**src/rtl/gobang_pkg.sv**
```systemverilog
// Shared board constants, scan state encoding and cell helpers for the
// directional five-in-a-row scanners.
package gobang_pkg;

    localparam int BOARD_N = 15;
    localparam int WIN_LEN = 5;
    localparam int CELLS   = BOARD_N * BOARD_N;

    typedef enum logic [1:0] {
        IDLE,
        SCAN_UR,
        SCAN_LL,
        DONE
    } scan_state_t;

    // Flat index of cell (r,c); callers gate with in_board first.
    function automatic logic [7:0] cell_idx(input logic [3:0] r, input logic [3:0] c);
        return 8'(int'(r) * BOARD_N + int'(c));
    endfunction

    // True when a signed cursor lies on the board.
    function automatic logic in_board(input logic signed [4:0] r, input logic signed [4:0] c);
        return (r >= 5'sd0) && (int'(r) < BOARD_N) &&
               (c >= 5'sd0) && (int'(c) < BOARD_N);
    endfunction

endpackage

```
**src/rtl/cell_fetch.sv**
```systemverilog
// Single-cell lookup into a one-colour occupancy vector. Off-board cursors
// read as empty so a walk stops at the edge without indexing out of range.
module cell_fetch
    import gobang_pkg::*;
(
    input  logic [CELLS-1:0]  ch_q,
    input  logic signed [4:0] r,
    input  logic signed [4:0] c,
    output logic              stone
);

    // Bound test first, then the 225:1 mux.
    always_comb begin
        // NOTE: default assignment first so every path drives stone; no latch.
        stone = 1'b0;
        if (in_board(r, c)) begin
            stone = ch_q[cell_idx(r[3:0], c[3:0])];
        end
    end

endmodule

```
**src/rtl/upper_right_to_lower_left_scan.sv**
```systemverilog
// Sequential anti-diagonal (row+col constant) five-in-a-row checker.
// Starting at the placed stone it walks toward the upper-right, then the
// lower-left, one cell per clock, and reports win/err with a done pulse.
module upper_right_to_lower_left_scan
    import gobang_pkg::*;
(
    input  logic             clk,
    input  logic             rst_n,
    input  logic             start,
    input  logic [3:0]       row,
    input  logic [3:0]       col,
    input  logic [CELLS-1:0] ch,
    output logic             busy,
    output logic             done,
    output logic             win,
    output logic             err
);

    localparam logic [2:0] WIN_CNT   = 3'(WIN_LEN);
    // Each direction examines at most WIN_LEN-1 cells; steps counts 0..3.
    localparam logic [1:0] LAST_STEP = 2'(WIN_LEN - 2);

    scan_state_t       state, state_nxt;
    logic [3:0]        row_q, col_q;
    logic [CELLS-1:0]  ch_q;
    logic signed [4:0] cur_r, cur_c;
    logic [2:0]        count;
    logic [1:0]        steps;
    logic              win_q, err_q;

    logic placed, stone, bad_pos, reach_win, last_cell, walk_on;

    // Placed-stone lookup on the live input, used only when start is accepted.
    cell_fetch u_placed (
        .ch_q  (ch),
        .r     ($signed({1'b0, row})),
        .c     ($signed({1'b0, col})),
        .stone (placed)
    );

    // Cursor lookup on the snapshot taken at start.
    cell_fetch u_cursor (
        .ch_q  (ch_q),
        .r     (cur_r),
        .c     (cur_c),
        .stone (stone)
    );

    assign bad_pos   = (row > 4'(BOARD_N - 1)) || (col > 4'(BOARD_N - 1));
    assign reach_win = stone && (count == WIN_CNT - 3'd1);
    assign last_cell = (steps == LAST_STEP);
    assign walk_on   = stone && !reach_win && !last_cell;

    // State register.
    always_ff @(posedge clk or negedge rst_n) begin
        if (!rst_n) begin
            state <= IDLE;
        end else begin
            // NOTE: non-blocking assignment for all clocked state so every
            // register samples pre-edge values regardless of block order.
            state <= state_nxt;
        end
    end

    // Next-state logic.
    always_comb begin
        state_nxt = state;
        case (state)
            IDLE: begin
                if (start) begin
                    state_nxt = (bad_pos || !placed) ? DONE : SCAN_UR;
                end
            end
            SCAN_UR: begin
                if (reach_win)     state_nxt = DONE;
                else if (!walk_on) state_nxt = SCAN_LL;
            end
            SCAN_LL: begin
                if (!walk_on) state_nxt = DONE;
            end
            DONE:    state_nxt = IDLE;
            default: state_nxt = IDLE;
        endcase
    end

    // Handshake outputs decoded from the state.
    always_comb begin
        busy = (state != IDLE);
        done = (state == DONE);
    end

    assign win = win_q;
    assign err = err_q;

    // Datapath: snapshot, cursor walk, stone count and held result flags.
    always_ff @(posedge clk or negedge rst_n) begin
        if (!rst_n) begin
            row_q <= '0;
            col_q <= '0;
            // NOTE: the snapshot is ordinary flops, not RAM, so it takes the
            // async reset like every other register here.
            ch_q  <= '0;
            cur_r <= '0;
            cur_c <= '0;
            count <= '0;
            steps <= '0;
            win_q <= 1'b0;
            err_q <= 1'b0;
        end else begin
            case (state)
                IDLE: begin
                    if (start) begin
                        row_q <= row;
                        col_q <= col;
                        ch_q  <= ch;
                        win_q <= 1'b0;
                        err_q <= bad_pos;
                        count <= (!bad_pos && placed) ? 3'd1 : 3'd0;
                        cur_r <= $signed({1'b0, row}) - 5'sd1;
                        cur_c <= $signed({1'b0, col}) + 5'sd1;
                        steps <= '0;
                    end
                end
                SCAN_UR: begin
                    if (stone && count < WIN_CNT) count <= count + 3'd1;
                    if (reach_win) win_q <= 1'b1;
                    if (walk_on) begin
                        cur_r <= cur_r - 5'sd1;
                        cur_c <= cur_c + 5'sd1;
                        steps <= steps + 2'd1;
                    end else begin
                        // Restart just below-left of the placed stone.
                        cur_r <= $signed({1'b0, row_q}) + 5'sd1;
                        cur_c <= $signed({1'b0, col_q}) - 5'sd1;
                        steps <= '0;
                    end
                end
                SCAN_LL: begin
                    if (stone && count < WIN_CNT) count <= count + 3'd1;
                    if (reach_win) win_q <= 1'b1;
                    if (walk_on) begin
                        cur_r <= cur_r + 5'sd1;
                        cur_c <= cur_c - 5'sd1;
                        steps <= steps + 2'd1;
                    end
                end
                default: ;
            endcase
        end
    end

endmodule

```
**config.mk**
```make
export PLATFORM = ihp-sg13g2
export DESIGN_NAME = upper_right_to_lower_left_scan
export DESIGN_NICKNAME = d
export VERILOG_FILES = /design/src/rtl/gobang_pkg.sv /design/src/rtl/cell_fetch.sv /design/src/rtl/upper_right_to_lower_left_scan.sv
export SDC_FILE = /design/constraint.sdc
export NUM_CORES = 1
export LEC_CHECK = 0
export BUFFER_PORTS_ARGS = -buffer_cell sg13g2_buf_2
export CORE_ASPECT_RATIO = 2
export CORE_MARGIN = 25
export CORE_UTILIZATION = 25
export CTS_CLUSTER_SIZE = 5
export DETAILED_ROUTE_END_ITERATION = 7
export GPL_ROUTABILITY_DRIVEN = 1
export GPL_TIMING_DRIVEN = 1
export PLACE_DENSITY = 0.49
export SKIP_LAST_GASP = 1
export SLEW_MARGIN = 10
export SYNTH_ARGS = -nofsm -noshare
export SYNTH_HDL_FRONTEND = slang
export SYNTH_SLANG_ARGS = --single-unit
```
**constraint.sdc**
```tcl
create_clock -name clk -period 2.75 [get_ports clk]
set_input_delay 0.1375 -clock clk [delete_from_list [all_inputs] [get_ports clk]]
set_output_delay 0.1375 -clock clk [all_outputs]
set_load 0.02 [all_outputs]
```
**ihp-sg13g2_excerpts/config.mk**
```make
# Excerpt of ihp-sg13g2/config.mk
# The design's config.mk overrides what is set with ?=.
export DONT_USE_CELLS += \
sg13g2_lgcp_1 \
sg13g2_sighold \
sg13g2_slgcp_1 \
sg13g2_dfrbp_2
export MIN_ROUTING_LAYER    ?= Metal2
export MAX_ROUTING_LAYER    ?= Metal5
```
**ihp-sg13g2_excerpts/tech.lef**
```lef
# Excerpt of ihp-sg13g2/lef/sg13g2_tech.lef
LAYER Metal1
  TYPE ROUTING ;
  DIRECTION HORIZONTAL ;
  PITCH 0.42 ;
  WIDTH 0.16 ;
END Metal1
LAYER Metal2
  TYPE ROUTING ;
  DIRECTION VERTICAL ;
  PITCH 0.48 ;
  WIDTH 0.20 ;
END Metal2
LAYER Metal3
  TYPE ROUTING ;
  DIRECTION HORIZONTAL ;
  PITCH 0.42 ;
  WIDTH 0.20 ;
END Metal3
LAYER Metal4
  TYPE ROUTING ;
  DIRECTION VERTICAL ;
  PITCH 0.48 ;
  WIDTH 0.20 ;
END Metal4
LAYER Metal5
  TYPE ROUTING ;
  DIRECTION HORIZONTAL ;
  PITCH 0.42 ;
  WIDTH 0.20 ;
END Metal5
# Excerpt of ihp-sg13g2/lef/sg13g2_stdcell.lef
SITE CoreSite
  CLASS CORE ;
  SIZE 0.48 BY 3.78 ;
END CoreSite
```
**ihp-sg13g2_excerpts/setRC.tcl**
```tcl
# Excerpt of ihp-sg13g2/setRC.tcl
# kohm/um and pF/um, for estimates until the routed wires are extracted.
set_layer_rc -layer Metal2 -resistance 2.53519E-03 -capacitance 1.69121E-04
set_layer_rc -layer Metal3 -resistance 1.54329E-03 -capacitance 1.82832E-04
set_layer_rc -layer Metal4 -resistance 6.31424E-04 -capacitance 1.66454E-04
set_layer_rc -layer Metal5 -resistance 6.84051E-04 -capacitance 8.57431E-05
set_wire_rc -signal -resistance 2.07259E-03 -capacitance 1.73072E-04
set_wire_rc -clock -resistance 2.48603E-03 -capacitance 1.44812E-04
```
**ihp-sg13g2_excerpts/cells.lib**
```liberty
/* Excerpt of the cell library that the flow read, with its values unchanged. Cells: for some kinds
   of gate, the type with the most instances after synthesis (run 1). It also covers part of the
   worst setup path after layout (run 1). Delay tables are given for some arcs of that path, cut to
   the rows and columns near its slews and loads. Where several tables fit an arc's edges, the
   slowest sets its delay; tables that set no delay on this path are left out. Further tables are
   examples, with their first few index points only. Other cells, attributes and tables are omitted.
   */
/* ihp-sg13g2/lib/sg13g2_stdcell_typ_1p20V_25C.lib */
library (sg13g2_stdcell_typ_1p20V_25C) {
  delay_model : table_lookup;
  capacitive_load_unit (1,pf);
  leakage_power_unit : "1pW";
  time_unit : "1ns";
  voltage_unit : "1V";
  input_threshold_pct_fall : 50;
  input_threshold_pct_rise : 50;
  nom_temperature : 25;
  nom_voltage : 1.2;
  output_threshold_pct_fall : 50;
  output_threshold_pct_rise : 50;
  slew_lower_threshold_pct_fall : 20;
  slew_lower_threshold_pct_rise : 20;
  slew_upper_threshold_pct_fall : 80;
  slew_upper_threshold_pct_rise : 80;
  operating_conditions (sg13g2_stdcell_typ_1p20V_25C) {
    process : 1;
    temperature : 25;
    voltage : 1.2;
  }
  power_lut_template (POWER_7x7ds1) {
    variable_1 : input_transition_time;
    variable_2 : total_output_net_capacitance;
  }
  lu_table_template (TIMING_DELAY_7x7ds1) {
    variable_1 : input_net_transition;
    variable_2 : total_output_net_capacitance;
  }
  power_lut_template (passive_POWER_7x1ds1) {
    variable_1 : input_transition_time;
  }
  cell (sg13g2_a221oi_1) {
    area : 14.5152;
    pin (Y) {
      direction : "output";
      function : "!((A1*A2)+(B1*B2)+C1)";
      max_capacitance : 0.3;
      timing () {
        related_pin : "B1";
        timing_sense : negative_unate;
        timing_type : combinational;
        when : "(A1 * !A2 * B2 * !C1)";
        cell_rise (TIMING_DELAY_7x7ds1) {
          index_1 ("0.0186, 0.0966");
          index_2 ("0.001, 0.0234");
          values ( \
            "0.0954356, 0.296232", \
            "0.122105, 0.32595" \
          );
        }
      }
    }
    pin (A1) {
      direction : "input";
      capacitance : 0.00296655;
    }
    pin (A2) {
      direction : "input";
      capacitance : 0.00300247;
    }
    pin (B1) {
      direction : "input";
      capacitance : 0.00292453;
    }
    pin (B2) {
      direction : "input";
      capacitance : 0.00302059;
    }
    pin (C1) {
      direction : "input";
      capacitance : 0.0028559;
    }
  }
  cell (sg13g2_buf_2) {
    area : 9.072;
    pin (X) {
      direction : "output";
      function : "A";
      max_capacitance : 0.6;
      timing () {
        related_pin : "A";
        timing_sense : positive_unate;
        timing_type : combinational;
        cell_rise (TIMING_DELAY_7x7ds1) {
          index_1 ("0.0966, 0.174");
          index_2 ("0.001, 0.0468");
          values ( \
            "0.0935084, 0.164723", \
            "0.117733, 0.190429" \
          );
        }
      }
    }
    pin (A) {
      direction : "input";
      capacitance : 0.00261926;
    }
  }
  cell (sg13g2_dfrbpq_1) {
    area : 48.9888;
    cell_leakage_power : 510.516;
    pin (Q) {
      direction : "output";
      function : "IQ";
      max_capacitance : 0.3;
    }
    pin (CLK) {
      direction : "input";
      capacitance : 0.00276968;
      internal_power () {
        rise_power (passive_POWER_7x1ds1) {
          index_1 ("0.0186, 0.0966, 0.174");
          values ( \
            "0.0110468, 0.0106605, 0.0106869" \
          );
        }
      }
    }
    pin (D) {
      direction : "input";
      capacitance : 0.00141962;
    }
    pin (RESET_B) {
      direction : "input";
      capacitance : 0.00508666;
    }
    ff (IQ,IQN) {
      clear : "RESET_B'";
      clocked_on : "CLK";
      next_state : "D";
    }
  }
  cell (sg13g2_inv_1) {
    area : 5.4432;
    cell_leakage_power : 63.0032;
    pin (Y) {
      direction : "output";
      function : "!(A)";
      max_capacitance : 0.3;
    }
    pin (A) {
      direction : "input";
      capacitance : 0.00286745;
    }
  }
  cell (sg13g2_mux2_1) {
    area : 18.144;
    cell_leakage_power : 246.339;
    pin (X) {
      direction : "output";
      function : "(!S*A0)+(S*A1)";
      max_capacitance : 0.3;
      timing () {
        related_pin : "S";
        timing_sense : negative_unate;
        timing_type : combinational;
        when : "(A0 * !A1)";
        cell_fall (TIMING_DELAY_7x7ds1) {
          index_1 ("0.0186, 0.0966");
          index_2 ("0.001, 0.0234");
          values ( \
            "0.138607, 0.204684", \
            "0.171992, 0.237997" \
          );
        }
      }
      internal_power () {
        related_pin : "S";
        rise_power (POWER_7x7ds1) {
          index_1 ("0.0186, 0.0966, 0.174");
          index_2 ("0.001, 0.0234");
          values ( \
            "0.00907677, 0.00945737", \
            "0.00898543, 0.00934673", \
            "0.00895423, 0.00924473" \
          );
        }
      }
    }
    pin (A0) {
      direction : "input";
      capacitance : 0.00278055;
    }
    pin (A1) {
      direction : "input";
      capacitance : 0.00288461;
    }
    pin (S) {
      direction : "input";
      capacitance : 0.00505031;
    }
  }
  cell (sg13g2_nand2_1) {
    area : 7.2576;
    cell_leakage_power : 81.2456;
    pin (Y) {
      direction : "output";
      function : "!(A*B)";
      max_capacitance : 0.3;
    }
    pin (A) {
      direction : "input";
      capacitance : 0.00288593;
    }
    pin (B) {
      direction : "input";
      capacitance : 0.00297812;
    }
  }
  cell (sg13g2_nor4_2) {
    area : 21.7728;
    pin (Y) {
      direction : "output";
      function : "!(A+B+C+D)";
      max_capacitance : 0.6;
      timing () {
        related_pin : "C";
        timing_sense : negative_unate;
        timing_type : combinational;
        cell_rise (TIMING_DELAY_7x7ds1) {
          index_1 ("0.0186, 0.0966, 0.174");
          index_2 ("0.001, 0.0468");
          values ( \
            "0.0914896, 0.366506", \
            "0.115165, 0.392629", \
            "0.13108, 0.416917" \
          );
        }
      }
    }
    pin (A) {
      direction : "input";
      capacitance : 0.00575888;
    }
    pin (B) {
      direction : "input";
      capacitance : 0.00571716;
    }
    pin (C) {
      direction : "input";
      capacitance : 0.00567206;
    }
    pin (D) {
      direction : "input";
      capacitance : 0.00553397;
    }
  }
  cell (sg13g2_xnor2_1) {
    area : 14.5152;
    pin (Y) {
      direction : "output";
      function : "!(A^B)";
      max_capacitance : 0.3;
      timing () {
        related_pin : "B";
        timing_sense : non_unate;
        timing_type : combinational;
        cell_rise (TIMING_DELAY_7x7ds1) {
          index_1 ("0.0186, 0.0966, 0.174");
          index_2 ("0.001, 0.0234, 0.039");
          values ( \
            "0.04714, 0.18021, 0.270233", \
            "0.0754391, 0.216223, 0.306536", \
            "0.0931871, 0.250497, 0.341779" \
          );
        }
      }
    }
    pin (A) {
      direction : "input";
      capacitance : 0.00562179;
    }
    pin (B) {
      direction : "input";
      capacitance : 0.00508831;
    }
  }
}
```
# --- Cells and area after synthesis (run 1), for the excerpt's cell types ---
synth_cells_by_type:
  columns: ["cell", "n", "total_area_um2"]
  rows:
  - ["mux2_1", 303, 5497.6]
  - ["dfrbpq_1", 252, 12345.2]
  - ["inv_1", 85, 462.7]
  - ["nand2_1", 77, 558.8]
  - ["buf_2", 40, 362.9]
  - ["a221oi_1", 38, 551.6]
  - ["xnor2_1", 24, 348.4]
  - ["nor4_2", 5, 108.9]
  - ["other types (28)", 654, 9366.6]
  - ["total", 1478, 29602.6]

# --- Worst setup path after layout (run 1), arc by arc ---
# Loads are pin plus wire capacitance. Wire resistance can move a delay away from a plain table lookup.
layout_path_start:
  kind: "reg-to-reg"
  launch_clock_arrival_ns: 0.2895
layout_path_arcs:
  columns: ["cell", "pins", "edges", "input_wire_delay_ns", "input_transition_ns", "fanout", "output_load_pF", "cell_delay_ns"]
  rows:
  - ["dfrbpq_1", "CLK to Q", "rise to fall", 0.0000, 0.0253, 5, 0.0217, 0.2079]
  - ["buf_2", "A to X", "fall to fall", 0.0003, 0.0741, 5, 0.0250, 0.1196]
  - ["mux2_1", "S to X", "fall to rise", 0.0002, 0.0511, 1, 0.0044, 0.1401]
  - ["nor3_1", "C to Y", "rise to fall", 0.0000, 0.0368, 1, 0.0045, 0.0380]
  - ["or3_1", "B to X", "fall to fall", 0.0000, 0.0373, 1, 0.0138, 0.1776]
  - ["nor4_2", "C to Y", "fall to rise", 0.0003, 0.0664, 1, 0.0043, 0.1257]
  - ["buf_2", "A to X", "rise to rise", 0.0000, 0.1043, 3, 0.0267, 0.1356]
  - ["xnor2_1", "B to Y", "rise to rise", 0.0008, 0.0657, 1, 0.0095, 0.1163]
  - ["buf_8", "A to X", "rise to rise", 0.0000, 0.1116, 2, 0.0330, 0.1108]
  - ["buf_4", "A to X", "rise to rise", 0.0016, 0.0330, 4, 0.0300, 0.1021]
  - ["mux4_1", "S1 to X", "rise to fall", 0.0001, 0.0454, 1, 0.0093, 0.1489]
  - ["a221oi_1", "A1 to Y", "fall to rise", 0.0001, 0.0571, 1, 0.0173, 0.2673]
  - ["a21oi_2", "A1 to Y", "rise to fall", 0.0004, 0.2725, 2, 0.0110, 0.1289]
  - ["or3_1", "B to X", "fall to fall", 0.0001, 0.0891, 2, 0.0098, 0.1829]
  - ["nand3_1", "B to Y", "fall to rise", 0.0001, 0.0532, 1, 0.0050, 0.0543]
  - ["buf_4", "A to X", "rise to rise", 0.0000, 0.0426, 6, 0.0401, 0.1152]
  - ["mux2_1", "S to X", "rise to fall", 0.0014, 0.0553, 1, 0.0046, 0.1649]
  - ["a221oi_1", "B1 to Y", "fall to rise", 0.0000, 0.0441, 1, 0.0024, 0.1165]
layout_capture:
  arrival_ns: 2.7478
  t_required_ns: 2.9014
  setup_slack_ns: 0.1536

==> flow_summary.ini, run 1 <==
[floorplan]
core_area_mm2 = 0.1175
io_pins = 240
die_height_um = 536.7
rows = 128
die_width_um = 293.3
die_area_mm2 = 0.1574
start_util = 0.2519
tap_cells = 0

[route]
remaining_drc_errors = 0
dr.first_iter.drc_count = 1007
viasPerCell = 6.647
ant_nets = 0
routed-via-count = 14160
wire_per_inst_um = 42.57
drt-total-wl_um = 90660
first_pass_iters = 5

[logic_synthesis]
syn_nets = 1714
syn_area_mm2 = 0.02960
synth.distinct_cells = 36
yosys_warnings = 1
syn_inst = 1478
synth-seq-cells = 252
ys_seq_area_frac = 0.4170
syn_area_per_cell_um2 = 20.03

[sta]
maxSlewHeadroom = 0.8149
finalHoldViolCount = 0
worst_slew_pin_slew_ps = 464.1
min_period_over_period = 0.9441
drv_slew = 0
drv_fanout = 0
layout_min_cycle_time_ps = 2596
fin_skew_ps = 9.580
max_freq_mhz = 385.1
setup_viol = 0

[setup_path]
max_stage_delay_ps = 270
reg2reg_from = cur_r[2]
crit_arrival_ps = 2750
cp-start-kind = flip-flop
critPathSlowestCell = a221oi_1
path_max_fanout = 6
reg2reg_depth = 17
crit_buf_inv = 5
cp_top_family = buffers and inverters
critPathRequiredTime_ps = 2900
worstSetupPathType = reg2reg
crit_chain = buf_2 > mux2_1 > nor3_1 > or3_1 > nor4_2 > buf_2 > xnor2_1 > buf_8 > buf_4 > mux4_1 > a221oi_1 > a21oi_2 > or3_1 > nand3_1 > buf_4 > mux2_1 > a221oi_1
rrSetupSlack_ps = 150
end_kind = flip-flop
r2r_end = cur_c[0]

[flow_run]
cap_violations = 0

[placement]
dpl-instance-area_mm2 = 0.03286
port_buffers = 239
dp_hpwl_um = 74890
gp_congestion = 0.5458

[finish]
layout.nets = 2362
final_cell_area_mm2 = 0.03917
layout-drive-gt1-share = 0.2028
syn_to_final_growth_pct = 32.30
n_antenna_cell = 0
post-route-util = 0.3333

[pwr]
p_sw_frac = 0.3186
clockPowerShare = 0.191
power.total_mw = 25.57
power.internal_mw = 17.42
max-vdd-ir-drop_uv = 14410
p_comb_frac = 0.484
powerDensity_mw_per_mm2 = 653.0
p_switching_mw = 8.148
power_frac_seq = 0.325
p_leak_nw = 5219

[min_path]
hold_start = ch[188]
worstHoldPathCells = 2
whs_endpoint = ch_q[188]
hold_class = in2reg

[clock_network]
clock-sinks = 252
clk_latency_ps = 290
cts_tree = done
ctsHtreeMaxLevel = 3
clockRootBuffer = buf_16
cts_inserted_buffers = 60
clockBufferDepth = 3
cts.clk_slew.worst_paths_ps = 30

[global_route]
grt_pass1_wl_um = 125600
grt-ovfl-total = 0
grt_max_degree = 9
grtUsageTotal = 0.07404
grt_antenna_before_repair = 0
grt_pass1_vias = 14550

[status]
outcome = complete, no violations
[timing repair]
action,4_1_cts,5_1_grt
setup buffers,1,8
gates resized for setup,4,32
hold buffers,115,76
endpoints found under the setup margin,16,18
endpoints found under the hold margin,115,76
cloned,0,0
pin swaps,2,19
[per-stage QoR]
step	TNS [ps]	hold WS, ps	std cells	setup WS, ps
CTS	0	0.2578	2046	3.791
global route	-6.960	0.2684	2130	-6.960
finish	0	61.03	2130	153.6
floorplan	0	234.5	1478	472.1
global placement	-725.8	291.8	1864	-131.5
detailed placement	-619.2	302.0	1864	-95.84
[power groups by stage]
stage	combinational, mW	clock [mW]	sequential [mW]
detailed placement	11.8	0	8.36
global placement	11.8	0	8.34
CTS	12.1	4.91	8.34
finish	12.4	4.89	8.32
global route	13.3	5.06	8.48
floorplan	8.39	0	7.95
[logic make-up (layout without fill, tap and decap cells)]
kind of cell	Yosys count	after routing	synth area share
muxes	403	403	0.3144
buffers and inverters	239	891	0.07337
AOI/OAI and AO/OA	182	182	0.06536
and+or+nand+nor	364	364	0.1112
xor gates and xnor gates	38	38	0.01863
DFF	252	252	0.4170
[worst reg2reg max path, delay by kind of cell, from the launching register on]
| family | cells | stage delay (ps) |
|---|---|---|
| buf+inv | 5 | 590 |
| simple gates | 5 | 580 |
| compound gates | 3 | 520 |
| mux | 3 | 460 |
| flops | 1 | 210 |
| xor+xnor | 1 | 120 |
[flip-flops by register name, indices dropped and copies added, names as in the netlist, 2 cells and up]
signal  flops
cur_c       5
steps       2
count       3
state       2
col_q       4
row_q       4
ch_q      225
cur_r       5
[layer usage]
metal   GRT usage  wire length, um
Metal5          0               35
Metal4   0.007361             4594
Metal3     0.1107            38110
Metal2     0.1860            47920
[worst max path at each step]
stage,from,endpoint,slack [ps],depth (start not counted)
after floorplan,cur_r[2],cur_r[0],470,18
after detailed placement,cur_c[2],cur_r[0],-100,16
final,cur_r[2],cur_c[0],150,17
after global routing,cur_c[1],cur_c[2],-7,20
after global placement,cur_c[2],cur_c[0],-130,17
after CTS,cur_r[0],cur_c[1],4,18
[synthesized netlist by cell type, drive strengths merged]
cell type  number  share of area
mux2          303           0.19
mux4          100           0.13
or2             6         0.0018
and2           14         0.0043
nor4           19         0.0088
xnor2          24          0.012
nor2           76          0.019
nand3b          4         0.0017
or3            16         0.0069
a21o            6         0.0026
nor2b          12         0.0037
nand4           9         0.0033
nor3           35          0.011
nand2          78          0.019
dfrbpq        252           0.42
xor2           14         0.0069
or4             2        0.00098
nand2b         40          0.012
a221oi         38          0.019
a21oi          46          0.014
buf           153          0.057
and4            4         0.0020
nand3          44          0.013
inv            86          0.016
and3            5         0.0021
a22oi          31          0.011
o21ai          61          0.019
[cell usage in the layout, fill, tap and decap left out, types with 66 or more instances in the layout]
| master | count |
|---|---|
| nand2_1 | 76 |
| buf_1 | 211 |
| mux4_1 | 100 |
| buf_16 | 66 |
| dlygate4sd3_1 | 191 |
| mux2_1 | 303 |
| buf_2 | 288 |
| nor2_1 | 71 |
| dfrbpq_1 | 249 |
| inv_1 | 85 |
[cell type report]
class / instances / area, um^2
multi-input combinational: 987 / 15140
clock buffer: 66 / 2972
sequential: 252 / 12350
inverter: 86 / 469.9
timing repair buffer: 739 / 8232
fill: 7489 / 78350
No activity file was read; power rests on OpenSTA's default activity.
==> run 2, diff against run 1 <==
==> constraint.sdc (replaced) <==
create_clock -name clk -period 2.5 [get_ports clk]
set_input_delay 0.125 -clock clk [delete_from_list [all_inputs] [get_ports clk]]
set_output_delay 0.125 -clock clk [all_outputs]
set_load 0.02 [all_outputs]
==> run 2 against run 1 <==
The run now ends with setup timing unresolved. Critical path depth rose by 4. Cell count rose by 3.7%. Highest routed layer is now Metal4. Die area did not move. Sequential share of layout area fell by 0.90 points. Combinational power rose by 19%.
==> flow_summary.ini, run 2 (synthesis results as in run 1) <==
[finish]
n_antenna_cell = 0
layout-drive-gt1-share = 0.2196
top_register = ch_q
mostFrequentLayoutCell = buf_2
most-common-layout-cells = buf_2, mux2_1, dfrbpq_1, buf_1, dlygate4sd3_1
largest_register_ffs = 225
final_cell_area_mm2 = 0.04034
fill_cells = 7392
post-route-util = 0.3432
layout.nets = 2441
reg_top3 = ch_q x225, cur_c x5, cur_r x5
syn_to_final_growth_pct = 36.25

[sta]
rsz0062_at_grt = true
max_freq_mhz = 397.2
fin_skew_ps = 6.449
drv_slew = 0
finalHoldViolCount = 0
min_period_over_period = 1.007
setup_viol = 1
tns_ps = -17.52
maxSlewHeadroom = 0.7055
layout_min_cycle_time_ps = 2518
whs_ps = 48.72
drv_fanout = 0
layout_setup_ws_ps = -17.52
worst_slew_pin_slew_ps = 738.5

[setup_path]
path_max_fanout = 6
worstSetupPathType = reg2reg
end_kind = flip-flop
cp-start-kind = flip-flop
critPathRequiredTime_ps = 2670
crit_arrival_ps = 2690

[clock_network]
ctsHtreeMaxLevel = 3
clk_latency_ps = 290
cts_tree = done
clockBufferDepth = 3
clockRootBuffer = buf_16
cts.clk_slew.worst_paths_ps = 30
cts_inserted_buffers = 60
clock-sinks = 252

[floorplan]
tap_cells = 0
io_pins = 240
core_area_mm2 = 0.1175
start_util = 0.2519
die_height_um = 536.7
die_width_um = 293.3
die_area_mm2 = 0.1574
rows = 128

[route]
drt-total-wl_um = 90400
routed-via-count = 14400
remaining_drc_errors = 0
wire_per_inst_um = 40.92
viasPerCell = 6.517
dr.first_iter.drc_count = 900
first_pass_iters = 4
ant_nets = 0

[pwr]
power.internal_mw = 20.05
power_frac_seq = 0.313
p_switching_mw = 9.225
clockPowerShare = 0.184
p_leak_nw = 5172
p_comb_frac = 0.503
p_sw_frac = 0.3150
max-vdd-ir-drop_uv = 10170
powerDensity_mw_per_mm2 = 726.0

[min_path]
hold_class = in2reg

[global_route]
grt_antenna_before_repair = 0
grt-ovfl-total = 0
grt_pass1_wl_um = 127200
grtUsageTotal = 0.07443
grt_pass1_vias = 14930
grt_max_degree = 9

[status]
outcome = finished with violations
violations = setup timing

[placement]
dpl-instance-area_mm2 = 0.03335
port_buffers = 239
gp_congestion = 0.5384
dp_hpwl_um = 73940

[flow_run]
cap_violations = 0
-- run 2: cell count changes in the layout (fill, tap and decap cells not counted), sizes merged --
cell / previous run / this run
buf: 614 / 679
dlygate4sd3: 191 / 205
-- run 2: metal layers --
metal | GRT usage | wire length, um
Metal2 | 0.1899 | 48040
Metal3 | 0.1099 | 37830
Metal4 | 0.006197 | 4536
Metal5 | 0 | 0
-- run 2: stage by stage --
| step | setup slack (ps) | power [mW] | std cells |
|---|---|---|---|
| after floorplan | 222.1 | 17.98 | 1478 |
| after global placement | -367.0 | 22.59 | 1898 |
| after detailed placement | -357.0 | 22.65 | 1898 |
| after CTS | -20.86 | 28.83 | 2154 |
| after global routing | -209.5 | 30.75 | 2209 |
| final | -17.52 | 29.29 | 2209 |
-- run 2: final timing paths --
check	from	end	slack, ps	cells past startpoint
worst min register to register	err	err	310	1
worst min-delay path	ch[142]	ch_q[142]	50	2
worst max-delay path	cur_r[0]	steps[1]	-20	21
max in group asynchronous	rst_n	ch_q[81]	1480	5
worst max register to register	cur_r[0]	steps[1]	-20	21
min in group asynchronous	rst_n	ch_q[62]	160	1
-- run 2: power groups by stage --
stage               Combinational [mW]  Sequential (mW)  Clock (mW)
floorplan                         9.23             8.75           0
global placement                  13.4             9.17           0
detailed placement                13.5             9.19           0
CTS                               14.2             9.17        5.43
global route                      15.8             9.33        5.59
finish                            14.7             9.15        5.40
-- run 2: cell type report --
class / count / area (um^2) / area share
multi-input cells: 987 / 15190 / 0.3765
flip-flops and latches: 252 / 12360 / 0.3063
repair buffers: 818 / 9346 / 0.2317
clock buffers: 66 / 2972 / 0.07368
inverters: 86 / 473.6 / 0.01174
-- run 2: timing repair --
action,CTS,global route
hold endpoints to repair,162,43
pin swaps,38,33
cloned,0,0
hold buffers,162,43
endpoints found under the setup margin,18,18
resized for setup,34,31
setup buffers,30,19
-- run 2: worst max-delay path: stages, from the launching register on --
cell	delay [ps]
dfrbpq_2	220
buf_8	100
buf_8	80
buf_4	90
inv_2	40
buf_1	70
nor2_1	40
a221oi_1	150
buf_2	120
xnor2_1	150
buf_2	130
buf_8	80
mux2_1	160
nor4_2	180
a21oi_2	100
nor3_2	170
nor3_2	120
buf_4	110
buf_1	80
buf_8	80
a22oi_1	80
inv_1	40
==> run 3, diff against run 2 <==
--- a/config.mk
+++ b/config.mk
@@ -5,6 +5,7 @@
 export SDC_FILE = /design/constraint.sdc
 export NUM_CORES = 1
 export LEC_CHECK = 0
+export ABC_AREA = 1
 export BUFFER_PORTS_ARGS = -buffer_cell sg13g2_buf_2
 export CORE_ASPECT_RATIO = 2
 export CORE_MARGIN = 25
==> run 3 against run 2 <==
The flow still finishes with violations (setup timing). Utilization is 0.75 points higher. Maximum frequency shrank 1.9%. Wire length is 9.2% higher. Critical endpoint is now cur_c[3].
==> flow_summary.ini, run 3 <==
[status]
outcome = finished with violations
violations = setup timing

[setup_path]
end_kind = flip-flop
cp_top_family = simple AND/OR/NAND/NOR gates
r2r_end = cur_c[3]
crit_arrival_ps = 2740
max_stage_delay_ps = 210
reg2reg_from = cur_r[0]
reg2reg_depth = 28
critPathSlowestCell = dfrbpq_2
path_max_fanout = 6
path_common_cell = nand2_2
startpoint = cur_r[0]
crit_end = cur_c[3]
critPathRequiredTime_ps = 2670
worstSetupPathType = reg2reg
crit_buf_inv = 8
rrSetupSlack_ps = -70
cp-start-kind = flip-flop
cp.depth = 28

[flow_run]
cap_violations = 0

[global_route]
grt_antenna_before_repair = 1
grt-ovfl-total = 0
grt_max_degree = 9
grt_pass1_vias = 17560
grt_pass1_wl_um = 140400
grtUsageTotal = 0.08128

[logic_synthesis]
synth-seq-cells = 252
synth.distinct_cells = 32
ys_top_cells_by_area = dfrbpq_1, mux2_1, nand2_1
syn_area_per_cell_um2 = 14.07
ys.flop_type = dfrbpq_1
synth_top_area_frac = 0.4183
syn_inst = 2097
ys_top_cells_by_count = nand2_1, a21oi_1, dfrbpq_1
syn_nets = 2333
ys_seq_area_frac = 0.4183
syn_area_mm2 = 0.02951
yosys.cell_count.top_type = nand2_1
synth_area_leader_cell = dfrbpq_1
yosys_warnings = 1

[route]
routed-via-count = 17560
routed.top_layer = Metal5
first_pass_iters = 5
drt-total-wl_um = 98760
remaining_drc_errors = 0
viasPerCell = 6.143
wl_metal2_um = 52660
ant_nets = 0
wl_metal4_um = 5439
dr.first_iter.drc_count = 1108
wire_per_inst_um = 34.54
routed-wl-metal3_um = 40620

[clock_network]
cts.clk_slew.worst_paths_ps = 20
ctsHtreeMaxLevel = 3
cts_inserted_buffers = 60
clock-sinks = 252
clockBufferDepth = 3
clk_latency_ps = 290
clockRootBuffer = buf_16
cts_tree = done

[floorplan]
core_area_mm2 = 0.1173
io_pins = 240
die_height_um = 535.9
die_width_um = 293.0
tap_cells = 0
start_util = 0.2516
die_area_mm2 = 0.1570
rows = 128

[finish]
layout-drive-gt1-share = 0.1847
reg_top3 = ch_q x225, cur_c x5, cur_r x5
n_antenna_cell = 0
syn_to_final_growth_pct = 39.39
mostFrequentLayoutCell = nand2_1
largest_register_ffs = 225
top_register = ch_q
fill_cells = 7648
layout.nets = 3091
most-common-layout-cells = nand2_1, buf_2, buf_1, a21oi_1, dfrbpq_1

[sta]
fin_skew_ps = 8.885
maxSlewHeadroom = 0.8846
rsz0062_at_grt = true
drv_slew = 0
setup_viol = 15
max_freq_mhz = 389.6
layout_min_cycle_time_ps = 2567
finalHoldViolCount = 0
drv_fanout = 0
min_period_over_period = 1.027
layout_setup_ws_ps = -67.02
worst_slew_pin_slew_ps = 289.3
whs_ps = 65.14

[placement]
dp_hpwl_um = 82130
port_buffers = 239
gp_congestion = 0.5310

[min_path]
hold_class = in2reg
## run 3: cell types whose count changed after synthesis, sizes merged, moves of 28 or more
cell    change
nand2     +307
nor3       -28
nand3      +79
o21ai     +109
mux4      -100
nand2b     +41
a21oi     +216
mux2      -139
inv        +73
nor2      +156
## run 3: per-layer routing
layer | vias up | global-route usage
Metal5 | - | 0
Metal4 | 6 | 0.005764
Metal3 | 522 | 0.1177
Metal2 | 8344 | 0.2112
Metal1 | 8690 | -
## run 3: worst min-delay path by stage
stage | startpoint | endpoint | cells after the start
2_1_floorplan | rst_n | ch_q[0] | 0
3_3_place_gp | ch_q[55] | ch_q[55] | 2
3_5_place_dp | win | win | 2
4_1_cts | ch[216] | ch_q[216] | 2
5_1_grt | ch[5] | ch_q[5] | 3
6_report | ch[5] | ch_q[5] | 3
## run 3: cells by family after synthesis
| group | after synthesis | share of synthesized area |
|---|---|---|
| buffers and inverters | 324 | 0.08373 |
| flip-flops | 252 | 0.4183 |
| multiplexers | 164 | 0.1008 |
| AND/OR/NAND/NOR | 851 | 0.2286 |
| AO/OA/AOI/OAI | 477 | 0.1542 |
| XOR/XNOR | 29 | 0.01426 |
## run 3: stage by stage
step | TNS (ps) | instances | setup slack [ps] | instance area [um^2] | utilization
finish | -700.0 | 2859 | -67.02 | 41140 | 0.3508
global route | -4546 | 2859 | -291.1 | 41140 | 0.3508
CTS | -266.9 | 2835 | -40.34 | 40640 | 0.3465
detailed placement | -4081 | 2557 | -272.8 | 34070 | 0.2905
global placement | -3234 | 2557 | -228.4 | 34070 | 0.2905
floorplan | 0 | 2097 | 189.8 | 29510 | -
## run 3: repair_timing
item | in CTS | in global routing
endpoints found under the setup margin | 18 | 18
setup buffers | 10 | 9
gates cloned | 0 | 0
endpoints found under the hold margin | 204 | 15
hold buffers | 204 | 15
pin swaps | 24 | 28
gates resized for setup | 41 | 25
## run 3: worst reg2reg max path: cells and delay by family, from the launching register on
family	cells	stage delay, ps
AO/OA/AOI/OAI	1	60
XOR/XNOR	2	330
buffers and inverters	8	630
flip-flops	1	210
AND/OR/NAND/NOR	17	1260
## run 3: area by class of cell
cell class / count / area, um^2 / share of cell area
multi-input cells: 1521 / 14810 / 0.3599
flip-flops and latches: 252 / 12350 / 0.3002
repair buffers: 861 / 10110 / 0.2458
clock buffers: 66 / 2972 / 0.07224
inverters: 159 / 894.5 / 0.02174
Power of run 3 is not shown: default switching activity piles up to over one toggle a cycle in this logic, so the estimate is an artifact.
